[src/rtl/mips_hazard_unit.sv]
// Load-use stall, redirect flush and EX operand forwarding control for the 5-stage MIPS pipeline.
// Optional saturating performance counters are built when HAZARD_PERF_CNT_EN is defined.
module mips_hazard_unit #(
    parameter int REG_ADDR_W   = 5,
    parameter int FLUSH_CYCLES = 1,
    parameter int CNT_W        = 16
) (
    input  logic                  clk,
    input  logic                  reset,
    input  logic                  id_valid,
    input  logic [REG_ADDR_W-1:0] id_rs,
    input  logic [REG_ADDR_W-1:0] id_rt,
    input  logic                  id_uses_rs,
    input  logic                  id_uses_rt,
    input  logic [REG_ADDR_W-1:0] id_dst,
    input  logic                  id_reg_write,
    input  logic                  id_mem_read,
    input  logic                  redirect,
    output logic                  stall,
    output logic                  flush_if_id,
    output logic                  flush_id_ex,
    output logic [1:0]            fwd_a_sel,
    output logic [1:0]            fwd_b_sel,
    output logic [1:0]            state,
    output logic [CNT_W-1:0]      stall_count,
    output logic [CNT_W-1:0]      flush_count
);

    typedef enum logic [1:0] {
        RUN   = 2'd0,
        STALL = 2'd1,
        FLUSH = 2'd2
    } state_t;

    localparam logic [2:0] FLUSH_RELOAD = 3'(FLUSH_CYCLES - 1);

    state_t                state_q, state_d;
    logic [2:0]            flush_cnt_q, flush_cnt_d;

    logic                  ex_valid_q, ex_valid_d;
    logic [REG_ADDR_W-1:0] ex_dst_q, ex_dst_d;
    logic                  ex_rw_q, ex_rw_d;
    logic                  ex_load_q, ex_load_d;
    logic [REG_ADDR_W-1:0] ex_rs_q, ex_rs_d;
    logic [REG_ADDR_W-1:0] ex_rt_q, ex_rt_d;

    logic                  mem_valid_q, mem_valid_d;
    logic [REG_ADDR_W-1:0] mem_dst_q, mem_dst_d;
    logic                  mem_rw_q, mem_rw_d;

    logic                  wb_valid_q, wb_valid_d;
    logic [REG_ADDR_W-1:0] wb_dst_q, wb_dst_d;
    logic                  wb_rw_q, wb_rw_d;

    logic                  load_use;
    logic                  in_flush;
    logic                  stall_int;
    logic                  flush_int;
    logic                  issue;
    logic                  mem_fwd_ok;
    logic                  wb_fwd_ok;
    logic [1:0]            fwd_a, fwd_b;

    always_comb begin
        load_use = 1'b0;
        if (id_valid && ex_valid_q && ex_load_q && ex_rw_q && (ex_dst_q != '0)) begin
            load_use = (id_uses_rs && (id_rs == ex_dst_q)) ||
                       (id_uses_rt && (id_rt == ex_dst_q));
        end
        in_flush  = (state_q == FLUSH);
        // A redirect or an active flush window wins over a load-use stall.
        stall_int = ~reset & load_use & ~redirect & ~in_flush;
        flush_int = ~reset & (redirect | in_flush);
        issue     = id_valid & ~stall_int & ~redirect & ~in_flush;
    end

    // Bubbles carry zeroed fields so a dead EX slot never requests forwarding.
    always_comb begin
        ex_valid_d  = 1'b0;
        ex_dst_d    = '0;
        ex_rw_d     = 1'b0;
        ex_load_d   = 1'b0;
        ex_rs_d     = '0;
        ex_rt_d     = '0;
        if (issue) begin
            ex_valid_d = 1'b1;
            ex_dst_d   = id_dst;
            ex_rw_d    = id_reg_write;
            ex_load_d  = id_mem_read;
            ex_rs_d    = id_rs;
            ex_rt_d    = id_rt;
        end
        mem_valid_d = ex_valid_q & ~redirect;
        mem_dst_d   = ex_dst_q;
        mem_rw_d    = ex_rw_q;
        wb_valid_d  = mem_valid_q;
        wb_dst_d    = mem_dst_q;
        wb_rw_d     = mem_rw_q;
    end

    always_comb begin
        mem_fwd_ok = mem_valid_q & mem_rw_q & (mem_dst_q != '0);
        wb_fwd_ok  = wb_valid_q & wb_rw_q & (wb_dst_q != '0);
        fwd_a      = 2'd0;
        fwd_b      = 2'd0;
        if (!reset) begin
            if (mem_fwd_ok && (mem_dst_q == ex_rs_q)) begin
                fwd_a = 2'd1;
            end else if (wb_fwd_ok && (wb_dst_q == ex_rs_q)) begin
                fwd_a = 2'd2;
            end
            if (mem_fwd_ok && (mem_dst_q == ex_rt_q)) begin
                fwd_b = 2'd1;
            end else if (wb_fwd_ok && (wb_dst_q == ex_rt_q)) begin
                fwd_b = 2'd2;
            end
        end
    end

    // With a single flush cycle the redirect cycle itself is the whole window, so RUN is kept.
    always_comb begin
        state_d     = state_q;
        flush_cnt_d = flush_cnt_q;
        case (state_q)
            RUN, STALL: begin
                state_d = RUN;
                if (redirect) begin
                    if (FLUSH_CYCLES > 1) begin
                        state_d     = FLUSH;
                        flush_cnt_d = FLUSH_RELOAD;
                    end
                end else if (stall_int) begin
                    state_d = STALL;
                end
            end
            FLUSH: begin
                if (redirect) begin
                    flush_cnt_d = FLUSH_RELOAD;
                end else if (flush_cnt_q <= 3'd1) begin
                    state_d     = RUN;
                    flush_cnt_d = 3'd0;
                end else begin
                    flush_cnt_d = flush_cnt_q - 3'd1;
                end
            end
            default: begin
                state_d     = RUN;
                flush_cnt_d = 3'd0;
            end
        endcase
    end

    always_ff @(posedge clk) begin
        if (reset) begin
            state_q     <= RUN;
            flush_cnt_q <= 3'd0;
            ex_valid_q  <= 1'b0;
            ex_dst_q    <= '0;
            ex_rw_q     <= 1'b0;
            ex_load_q   <= 1'b0;
            ex_rs_q     <= '0;
            ex_rt_q     <= '0;
            mem_valid_q <= 1'b0;
            mem_dst_q   <= '0;
            mem_rw_q    <= 1'b0;
            wb_valid_q  <= 1'b0;
            wb_dst_q    <= '0;
            wb_rw_q     <= 1'b0;
        end else begin
            state_q     <= state_d;
            flush_cnt_q <= flush_cnt_d;
            ex_valid_q  <= ex_valid_d;
            ex_dst_q    <= ex_dst_d;
            ex_rw_q     <= ex_rw_d;
            ex_load_q   <= ex_load_d;
            ex_rs_q     <= ex_rs_d;
            ex_rt_q     <= ex_rt_d;
            mem_valid_q <= mem_valid_d;
            mem_dst_q   <= mem_dst_d;
            mem_rw_q    <= mem_rw_d;
            wb_valid_q  <= wb_valid_d;
            wb_dst_q    <= wb_dst_d;
            wb_rw_q     <= wb_rw_d;
        end
    end

`ifdef HAZARD_PERF_CNT_EN
    logic [CNT_W-1:0] stall_count_q, stall_count_d;
    logic [CNT_W-1:0] flush_count_q, flush_count_d;

    // Both counters stick at all-ones rather than wrapping.
    always_comb begin
        stall_count_d = stall_count_q;
        flush_count_d = flush_count_q;
        if (stall_int && (stall_count_q != '1)) begin
            stall_count_d = stall_count_q + 1'b1;
        end
        if (redirect && (flush_count_q != '1)) begin
            flush_count_d = flush_count_q + 1'b1;
        end
    end

    always_ff @(posedge clk) begin
        if (reset) begin
            stall_count_q <= '0;
            flush_count_q <= '0;
        end else begin
            stall_count_q <= stall_count_d;
            flush_count_q <= flush_count_d;
        end
    end

    assign stall_count = stall_count_q;
    assign flush_count = flush_count_q;
`else
    assign stall_count = '0;
    assign flush_count = '0;
`endif

    assign stall       = stall_int;
    assign flush_if_id = flush_int;
    assign flush_id_ex = flush_int | stall_int;
    assign fwd_a_sel   = fwd_a;
    assign fwd_b_sel   = fwd_b;
    assign state       = state_q;

endmodule
[config.mk]
export PLATFORM = ihp-sg13g2
export DESIGN_NAME = mips_hazard_unit
export DESIGN_NICKNAME = d
export VERILOG_FILES = /design/src/rtl/mips_hazard_unit.sv
export SDC_FILE = /design/constraint.sdc
export NUM_CORES = 1
export LEC_CHECK = 0
export BUFFER_PORTS_ARGS = -buffer_cell sg13g2_buf_2
export CORE_MARGIN = 17
export CORE_UTILIZATION = 51
export DETAILED_ROUTE_END_ITERATION = 10
export GPL_ROUTABILITY_DRIVEN = 0
export PLACE_DENSITY = 0.86
export SLEW_MARGIN = 20
export SYNTH_ARGS = -nofsm -noshare
export SYNTH_HDL_FRONTEND = slang
export SYNTH_SLANG_ARGS = --single-unit
[constraint.sdc]
create_clock -name clk -period 1.49 [get_ports clk]
set_clock_uncertainty 0.1 [all_clocks]
set_input_delay 0.3725 -clock clk [delete_from_list [all_inputs] [get_ports clk]]
set_output_delay 0.3725 -clock clk [all_outputs]
set_load 0.02 [all_outputs]
Yosys cells after proc, flatten, opt, wreduce, memory -nomap -nowiden
Cells that the tools add are included.
Word-level totals
  register bits: 37
  word-level logic and storage cells: 79
  output and inout port bits: 41
  input port bits: 23
Operators by class
  bitwise operators: 19
  magnitude comparators: 1
  $add $sub $neg: 1
  reduce and logical (&&, ||, !) cells: 18
  equality and inequality tests: 10
  multiplexer cells: 16
Operator list (count)
  == test 5 bit: 6
  two-way mux 2 bit: 8
  nonzero test 5 bit: 3
  AND 1 bit: 12
  logical AND 1 bit: 10
  two-way mux 3 bit: 2
  case mux 3 bit (2 select lines): 1
  inverter 1 bit: 5
  two-way mux 1 bit: 4
  case mux 2 bit (2 select lines): 1
  OR reduction 2 bit: 2
  less-or-equal comparator 3 x 1 -> 1 bit (second input constant): 1
  subtractor 3 x 1 -> 3 bit (second input constant): 1
  == test 2 x 1 -> 1 bit (second input constant): 1
  == test 2 bit (second input constant): 1
  logical NOT 2 bit: 1
  != test 2 x 1 -> 1 bit (second input constant): 1
  != test 2 bit (second input constant): 1
  OR 1 bit: 2
  AND reduction 2 bit: 1
  logical OR 1 bit: 1

Longest topological paths before layout
Gate-level depths: netlist (run 1).
  word-level depth: 14
  depth in mapped cells: 8
  mapped depth without buffers: 5

Worst setup path before layout (run 1)
OpenSTA, ideal clock, no wires.
  path type: input port to output port
  from: input port reset
  to: output port fwd_b_sel[1]
  arrival: 0.979 ns
  buffers on the path: 1
  setup slack: 0.039 ns
  stages: 4
  path through: buf_8 > nor3_1 > nand4_1 > nor4_1
Between the ends
  cells in the longest elaborated chain, start to end: 1
Ends and longest elaborated chain
  from (decl): RTL line 9  | input logic reset,
  two-way mux 2 bit: RTL line 106  | if (!reset) begin
  to (decl): RTL line 23  | output logic [1:0] fwd_b_sel,
Every way passes these cells.

Final worst setup path (run 1)
  from: input port id_rt[0]
  to: output port flush_id_ex
Between the ends
  cells in the longest elaborated chain, start to end: 8
Ends and longest elaborated chain
  from (decl): RTL line 12  | input logic [REG_ADDR_W-1:0] id_rt,
  == test 5 bit: RTL line 68  | (id_uses_rt && (id_rt == ex_dst_q));
  logical AND 1 bit: RTL line 68
  logical OR 1 bit: RTL line 67  | load_use = (id_uses_rs && (id_rs == ex_dst_q)) ||
  two-way mux 1 bit: RTL line 66  | if (id_valid && ex_valid_q && ex_load_q && ex_rw_q && (ex_dst_q != '0)) begin
  AND 1 bit (3 in a row): RTL line 72  | stall_int = ~reset & load_use & ~redirect & ~in_flush;
  OR 1 bit: RTL line 222  | assign flush_id_ex = flush_int | stall_int;
  to (decl): RTL line 21  | output logic flush_id_ex,
Every way passes these cells.

==> reports/qor.yml, run 1 <==
wl_metal4_um: 138
die_y_um: 113
clock_sinks: 33
grt_pass1_wl_um: 8230
syn_area_per_cell_um2: 16.7
setup_ws_ns: -0.118
portBuffers: 30
crit_required_ns: 1.02
finalSetupViolations: 6
path_clk_slew_ns: 0.04
io_pins: 64
clk_latency_ns: 0.21
routed-via-count: 1250
fill_cells: 287
placed_area_um2: 3650
postRouteWirelength_um: 5420
dp_hpwl_um: 4270
cp-startpoint: "id_rt[0]"
finalHoldViolCount: 0
final_cell_area_um2: 4160
outcome: "finished, violations left"
synth_area_um2: 3150
core_area_um2: 5910
worstMarginPinSlew_ns: 0.179
ant_nets: 0
crit_top_cell: "buf_2"
drt-wirelength-per-cell_um: 18.5
crit-reg2reg-launch: "ex_dst_q[0]"
mostFrequentLayoutCells: "33 x tielo, 33 x tiehi, 29 x inv_1, 29 x buf_2, 27 x buf_1"
ys_ff_latch: 33
drv_fanout: 0
drt_iter0_markers: 45
path_buf_inv: 2
max_stage_delay_ns: 0.17
p_leak_nw: 131
antenna_found_initial: 0
p_per_area_nw_per_um2: 438
grt_setup_unrepaired: "yes"
total_power_mw: 1.82
utilization_pct: 70.3
grt_overflow: 0
hold-worst-slack_ns: 0.183
max_slew_margin_pct: 92.9
vdd_ir_drop_max_uv: 3790
drcViolationCount: 0
grt_pass1_vias: 1290
grt_use_total_pct: 6.13
regArea_um2: 1650
cp_slowest_cell: "nor4_2"
cts_hold_buf: 0
metal3WireLength_um: 1840
syn_inst: 189
synthToLayoutAreaGrowth_pct: 32.0
hold_class: "flip-flop to flip-flop"
path_cells: "buf_2 -> xor2_1 -> nor4_2 -> a22oi_1 -> or2_1 -> nand2b_1 -> buf_2"
nets: 311
drv_cap: 0
setup_tns_ns: -0.404
htree_levels: 3
wl_metal2_um: 3450
top_layer_used: "Metal4"
placedCellCount: 258
ys_warn_count: 1
cp-end-kind: "output port"
die_w_um: 113
cts_buffers: 9
drive_above_1_share_pct: 29.0
multi_input_area_um2: 1140
preCtsSetupSlack_ns: -0.139
die-area_um2: 12700
start_util_pct: 53.3
vias_per_cell: 4.27
path_class: "input port to output port"
cp_top_family: "simple AND/OR/NAND/NOR gates"
cts_tree: "built"
min_period_ns: 1.61
crit_arrival_ns: 1.14
period_share_pct: 108
fmax_ghz: 0.622
maxSlewViolCount: 0
fp-row-count: 20
violations: "negative setup slack"
root_buffer: "buf_4"
final_cells: 293
first_pass_iters: 4
taps: 0
critPathMaxFanout: 3
seq_area_frac_synth_pct: 51.3
antenna_cells: 0
yosys.cell_types.count: 29
setup.worst_path.start_class: "input port"
clockBufferDepth: 2
grt_max_degree: 9
worstHoldStart: "ex_rw_q"
-- flip-flops by register name, indices dropped and copies added, names as in the netlist --
| signal | flops |
|---|---|
| ex_dst_q | 5 |
| ex_load_q | 1 |
| ex_rs_q | 5 |
| ex_rt_q | 5 |
| ex_rw_q | 1 |
| ex_valid_q | 1 |
| mem_dst_q | 5 |
| mem_rw_q | 1 |
| mem_valid_q | 1 |
| state | 1 |
| wb_dst_q | 5 |
| wb_rw_q | 1 |
| wb_valid_q | 1 |
-- final timing paths --
kind            endpoint  slack (ns)  cells past startpoint
max          flush_id_ex       -0.12                      7
min             mem_rw_q        0.18                      1
max reg2reg   ex_rt_q[2]        0.12                      7
min reg2reg     mem_rw_q        0.18                      1
-- power breakdown --
part / internal [mW] / switching [mW]
combinational: 0.0589 / 0.0916
sequential: 1.22 / 0.00933
clock: 0.235 / 0.204
-- cell usage after synthesis --
master / count / area, µm²
buf_16: 1 / 45.4
xor2_1: 17 / 247
and3_1: 1 / 12.7
buf_8: 1 / 23.6
nor2_2: 10 / 109
o21ai_1: 1 / 9.07
tiehi: 1 / 7.26
nor4_2: 2 / 43.5
nor2_1: 9 / 65.3
nor2b_1: 15 / 136
nand4_1: 3 / 32.7
buf_1: 34 / 247
or3_1: 1 / 12.7
xnor2_1: 13 / 189
and2_1: 4 / 36.3
a21oi_1: 2 / 18.1
or2_1: 1 / 9.07
inv_2: 1 / 7.26
nand2b_1: 1 / 9.07
nor4_1: 4 / 43.5
tielo: 1 / 7.26
nand2_1: 2 / 14.5
nor3_1: 4 / 36.3
buf_4: 1 / 14.5
dfrbpq_1: 33 / 1620
inv_1: 22 / 120
nand2_2: 1 / 10.9
nand3_1: 2 / 18.1
a22oi_1: 1 / 10.8
-- cell type report --
cell class / instances / share of cell area [%]
Clock buffer: 9 / 3.14
Clock inverter: 7 / 0.916
Inverter: 23 / 3.05
Multi-Input combinational cell: 94 / 27.3
Sequential cell: 33 / 39.6
Tie cell: 66 / 11.5
Timing Repair Buffer: 61 / 14.4
-- routing by layer --
metal   vias to the layer above  global-route usage [%]
Metal5                        -                       0
Metal4                        0                   0.152
Metal3                       32                    8.38
Metal2                      510                    17.1
Metal1                      708                       -
-- worst reg2reg max path: cells and delay by family, from the launching register on --
kind	cells	stage delay, ns
compound gates	2	0.30
simple gates	2	0.24
xor+xnor	1	0.11
flops	1	0.21
buf+inv	2	0.30
-- kinds of logic (layout without fill, tap and decap cells) --
group                     after synthesis  count (layout)  synth area share (%)
and+or+nand+nor                        60              60                  18.7
other                                   2              66                 0.461
buffers and inverters                  60             100                  14.5
AOI/OAI and AO/OA                       4               4                  1.21
DFF                                    33              33                  51.3
xor gates and xnor gates               30              30                  13.8
-- what timing repair did --
action                     CTS  global route
setup endpoints to repair    6             6
setup buffers                9            11
gates resized for setup     26            10
pin swaps                   12            10
Note: power is estimated with default switching activity, not from simulation.
==> run 2: changes to the inputs <==
- clock period: 1.49 -> 1.78 ns (I/O delays scaled with it)
==> run 2 against run 1 <==
  * The run now ends clean
  * First-iteration DRC count down 27%
  * Register-to-register slack improved by 0.28 ns
  * Sequential cell count is the same
  * Wire length down 10%
  * Non-clock buffer count fell by 24
  * Combinational power shrank 23%
  * Cell count shrank 8.2%
  * Utilization decreased by 4.8 points
  * Hold slack got worse by 0.0098 ns
  * Die area did not move
  * Largest cell class unchanged
==> reports/qor.yml, run 2 (synthesis results as in run 1) <==
outcome: "finished, final reports clean"
postRouteWirelength_um: 4850  # -10%
p_switching_mw: 0.254  # -17%
start_util_pct: 53.3  # unchanged
fp-row-count: 20  # unchanged
placed_area_um2: 3590  # -1.4%
hold-worst-slack_ns: 0.173  # -0.00977 ns
antenna_cells: 0  # unchanged
fmax_ghz: 0.583
pwr-share-clk_pct: 24.4  # +0.3 points
maxSlewViolCount: 0  # unchanged
max_stage_delay_ns: 0.15  # -0.02 ns
drt-wirelength-per-cell_um: 18.0  # -2.5%
first_pass_iters: 4  # unchanged
cts_buffers: 9  # unchanged
cts_hold_buf: 0  # unchanged
setup.worst_path.start_class: "input port"
crit-reg2reg-launch: "ex_dst_q[1]"
finalHoldViolCount: 0  # unchanged
core_area_um2: 5910  # unchanged
grt_setup_unrepaired: "yes"
worstMarginPinSlew_ns: 0.195  # +0.0157 ns
path_cells: "buf_8 -> xor2_1 -> nor4_2 -> a22oi_1 -> or2_1 -> nand2b_1 -> buf_2"
antenna_found_initial: 0  # unchanged
drive_above_1_share_pct: 21.6  # -7.4 points
sequentialPowerShare_pct: 67.8  # +0.2 points
finalSetupViolations: 0  # -6
worstHoldStart: "mem_rw_q"
placedCellCount: 251  # -2.7%
routed-via-count: 1085  # -13%
netSwitchingFraction_pct: 16.8  # +0.029 points
cp-end-kind: "output port"
drt_iter0_markers: 33  # -27%
taps: 0  # unchanged
cp_slowest_cell: "nor4_2"
clockBufferDepth: 2  # unchanged
grt_use_total_pct: 5.36  # -0.77 points
ant_nets: 0  # unchanged
drv_cap: 0  # unchanged
max_slew_margin_pct: 92.2  # -0.62 points
vdd_ir_drop_max_uv: 4390  # +16%
drv_fanout: 0  # unchanged
utilization_pct: 65.6  # -4.8 points
htree_levels: 3  # unchanged
hold_class: "flip-flop to flip-flop"
portBuffers: 30  # unchanged
grt_max_degree: 9  # unchanged
dp_hpwl_um: 3970  # -7.0%
grt_pass1_wl_um: 7210  # -12%
vias_per_cell: 4.03  # -5.5%
p_per_area_nw_per_um2: 391  # -11%
crit_arrival_ns: 1.17  # +0.03 ns
clock_sinks: 33  # unchanged
nets: 287  # -7.7%
drcViolationCount: 0  # unchanged
path_class: "input port to output port"
grt_pass1_vias: 1132  # -12%
die_y_um: 113  # unchanged
synthToLayoutAreaGrowth_pct: 23.1
grt_overflow: 0  # unchanged
p_leak_nw: 148  # +13%
clk_latency_ns: 0.22  # about the same
cp-startpoint: "id_rt[2]"
final_cell_area_um2: 3880  # -6.8%
crit_required_ns: 1.23  # +0.21 ns
critPathMaxFanout: 3  # unchanged
period_share_pct: 96.4
die-area_um2: 12700  # unchanged
die_w_um: 113  # unchanged
path_clk_slew_ns: 0.04  # about the same
pwr-share-comb_pct: 7.7  # -0.6 points
min_period_ns: 1.72
cts_tree: "built"
internal-power_mw: 1.26  # -17%
final_cells: 269  # -8.2%
io_pins: 64  # unchanged
total_power_mw: 1.52  # -17%
root_buffer: "buf_4"
mostFrequentLayoutCells: "33 x tielo, 33 x tiehi, 32 x dfrbpq_1"
==> run 2: worst paths after layout <==
check                                    to  slack [ns]  cells past startpoint
worst min-delay path                wb_rw_q        0.17                      1
worst min register to register      wb_rw_q        0.17                      1
worst max register to register  ex_dst_q[4]        0.40                      7
worst max-delay path            flush_id_ex        0.06                      7
==> run 2: power by group through the flow <==
stage	logic [mW]	clock network, mW	registers, mW
final	0.117	0.370	1.03
after global routing	0.130	0.409	1.03
after CTS	0.104	0.380	1.03
after detailed placement	0.104	0	1.04
after global placement	0.103	0	1.04
after floorplan	0.0966	0	1.04
==> run 2: cell type report <==
cell class,instances,area [µm²]
Inverter,23,127
Fill cell,290,2040
Tie cell,66,479
Timing Repair Buffer,37,388
Clock buffer,9,131
Clock inverter,7,38.1
Sequential cell,33,1620
Multi-Input combinational cell,94,1100
==> run 2: repair_timing <==
item,in CTS,in global routing
endpoints found under the setup margin,0,4
resized for setup,0,9
hold endpoints to repair,0,0
setup buffers,0,2
==> run 2: critical path: cells and delay by family <==
family | cells | cell delay [ns]
compound gates | 1 | 0.13
buf+inv | 2 | 0.16
xor+xnor | 1 | 0.10
simple gates | 3 | 0.34
==> run 2: metal layers <==
metal	wire length (µm)	global-route usage (%)	share of wire (%)
Metal2	3030	14.5	62
Metal4	43	0	0.89
Metal3	1780	7.77	37
Metal5	0	0	0
==> run 2: metrics by stage <==
| stage | worst slack [ns] | TNS [ns] |
|---|---|---|
| 6_report | 0.0639 | 0 |
| 5_1_grt | -0.0139 | -0.0196 |
| 3_5_place_dp | 0.0513 | 0 |
| 4_1_cts | 0.0505 | 0 |
| 2_1_floorplan | 0.184 | 0 |
| 3_3_place_gp | 0.0566 | 0 |
==> run 3: changes to the inputs <==
- SETUP_SLACK_MARGIN: not set -> 0.5
==> run 3 against run 2 <==
  * Clock-buffer cell count unchanged
  * Final area increased by 3.8%
  * Critical path depth unchanged
  * Total power increased by 0.79%
  * Sequential cell count unchanged
  * Non-clock buffer count increased by 2
  * Largest power group unchanged
  * Critical path type unchanged
  * Largest cell class unchanged
  * Die area unchanged
  * Critical endpoint is now stall
==> reports/qor.yml, run 3 (synthesis results as in run 1) <==
outcome: "finished, final reports clean"
hold_class: "flip-flop to flip-flop"
fmax_ghz: 0.581  # -0.26%
hold_path_depth: 2  # +1
max_stage_delay_ns: 0.15  # about the same
crit_required_ns: 1.23  # about the same
antenna_found_initial: 0  # unchanged
cp.depth: 7  # unchanged
die_y_um: 113  # unchanged
grt_setup_unrepaired: "yes"
setup.worst_path.start_class: "input port"
die_w_um: 113  # unchanged
clockBufferDepth: 2  # unchanged
io_pins: 64  # unchanged
crit_arrival_ns: 1.18  # about the same
grt_use_total_pct: 5.87  # +0.50 points
total_power_mw: 1.53  # +0.79%
grt_pass1_vias: 1184  # +4.6%
maxSlewViolCount: 0  # unchanged
path_clk_slew_ns: 0.04  # about the same
grt_pass1_wl_um: 7770  # +7.8%
ant_nets: 0  # unchanged
drv_cap: 0  # unchanged
die-area_um2: 12700  # unchanged
cp-end-kind: "output port"
whs_endpoint: "mem_valid_q"
finalHoldViolCount: 0  # unchanged
ff2ff_path_depth: 6  # -1
cts_buffers: 9  # unchanged
cp_top_family: "simple AND/OR/NAND/NOR gates"
fill_cells: 291  # +0.34%
drv_fanout: 0  # unchanged
critPathMaxFanout: 3  # unchanged
fp-row-count: 20  # unchanged
mostFrequentLayoutCells: "33 x tielo, 33 x tiehi, 28 x inv_1"
nets: 289  # +0.70%
synthToLayoutAreaGrowth_pct: 27.7
drcViolationCount: 0  # unchanged
placedCellCount: 251  # unchanged
p_per_area_nw_per_um2: 380  # -2.9%
reg2reg_slack_ns: 0.51  # +0.11 ns
min_period_ns: 1.72  # +0.00444 ns
postRouteWirelength_um: 5270  # +8.7%
drt-wirelength-per-cell_um: 19.5  # +7.9%
drive_above_1_share_pct: 30.3  # +8.7 points
grt_max_degree: 9  # unchanged
htree_levels: 3  # unchanged
first_pass_iters: 3  # -1
grt_overflow: 0  # unchanged
portBuffers: 30  # unchanged
drt_iter0_markers: 60  # +82%
dp_hpwl_um: 4100  # +3.2%
worstHoldStart: "ex_valid_q"
cp_slowest_cell: "or2_1"
worstMarginPinSlew_ns: 0.207  # +0.0122 ns
taps: 0  # unchanged
final_cells: 271  # +0.74%
p_leak_nw: 140  # -5.2%
reg2reg_to: "ex_rt_q[3]"
cts_tree: "built"
hold-worst-slack_ns: 0.165  # -0.00784 ns
path_cells: "buf_16 -> xor2_1 -> nor4_2 -> a22oi_1 -> or2_1 -> inv_1 -> buf_2"
max_slew_margin_pct: 91.7  # -0.49 points
root_buffer: "buf_4"
setup_tns_ns: 0  # unchanged
vias_per_cell: 4.21  # +4.4%
path_class: "input port to output port"
finalSetupViolations: 0  # unchanged
clock_sinks: 33  # unchanged
path_buf_inv: 3  # +1
period_share_pct: 96.7  # +0.25 points
antenna_cells: 0  # unchanged
vdd_ir_drop_max_uv: 2260  # -49%
core_area_um2: 5910  # unchanged
routed-via-count: 1141  # +5.2%
start_util_pct: 53.3  # unchanged
crit-reg2reg-launch: "ex_dst_q[0]"
clk_latency_ns: 0.22  # about the same
## run 3: cell count changes in the layout (fill, tap and decap cells not counted), sizes merged
cell,delta
buf,+2
## run 3: repair_timing
item                                    CTS  global route
resized for setup                        19             9
pin swaps                                 8             3
endpoints found under the setup margin   17            20
hold buffers                              0             0
setup buffers                             2             2
## run 3: per-layer routing
layer	GRT usage [%]	routed length (µm)
Metal5	0	0
Metal4	0	113
Metal2	16.6	3260
Metal3	7.92	1900
## run 3: per-stage QoR
| step | util [%] | cell area (µm²) | setup WS [ns] |
|---|---|---|---|
| after floorplan | - | 3690 | 0.245 |
| after global placement | 61.6 | 3650 | 0.0822 |
| after detailed placement | 61.6 | 3650 | 0.0648 |
| after CTS | 67.0 | 3960 | 0.0772 |
| after global routing | 68.1 | 4030 | 0.0189 |
| final | 68.1 | 4030 | 0.0594 |
## run 3: power breakdown
part | total, mW | internal (mW) | switching [mW]
sequential | 1.03 | 1.02 | 0.00861
clock | 0.376 | 0.197 | 0.179
combinational | 0.122 | 0.0476 | 0.0746
total | 1.53 | 1.27 | 0.262
## run 3: cell type report
cell class / count / area, µm² / area share (%)
clock buffers: 9 / 131 / 3.24
clock inverters: 7 / 38.1 / 0.946
inverters: 23 / 132 / 3.29
multi-input cells: 94 / 1130 / 28.2
flip-flops and latches: 33 / 1640 / 40.7
tie cells: 66 / 479 / 11.9
repair buffers: 39 / 474 / 11.8
## run 3: tightest hold or removal path, delay by kind of cell (launching register included)
family        cells  cell delay, ns
flops             1            0.18
simple gates      1            0.03
buf+inv           1            0.03
## run 3: worst max-delay path by stage
stage                     start     endpoint
finish                 id_rt[2]        stall
global route        ex_dst_q[2]  flush_id_ex
CTS                    id_rt[2]  flush_id_ex
detailed placement     id_rt[0]  flush_id_ex
global placement       id_rt[4]  flush_id_ex
floorplan              id_rt[2]  flush_id_ex
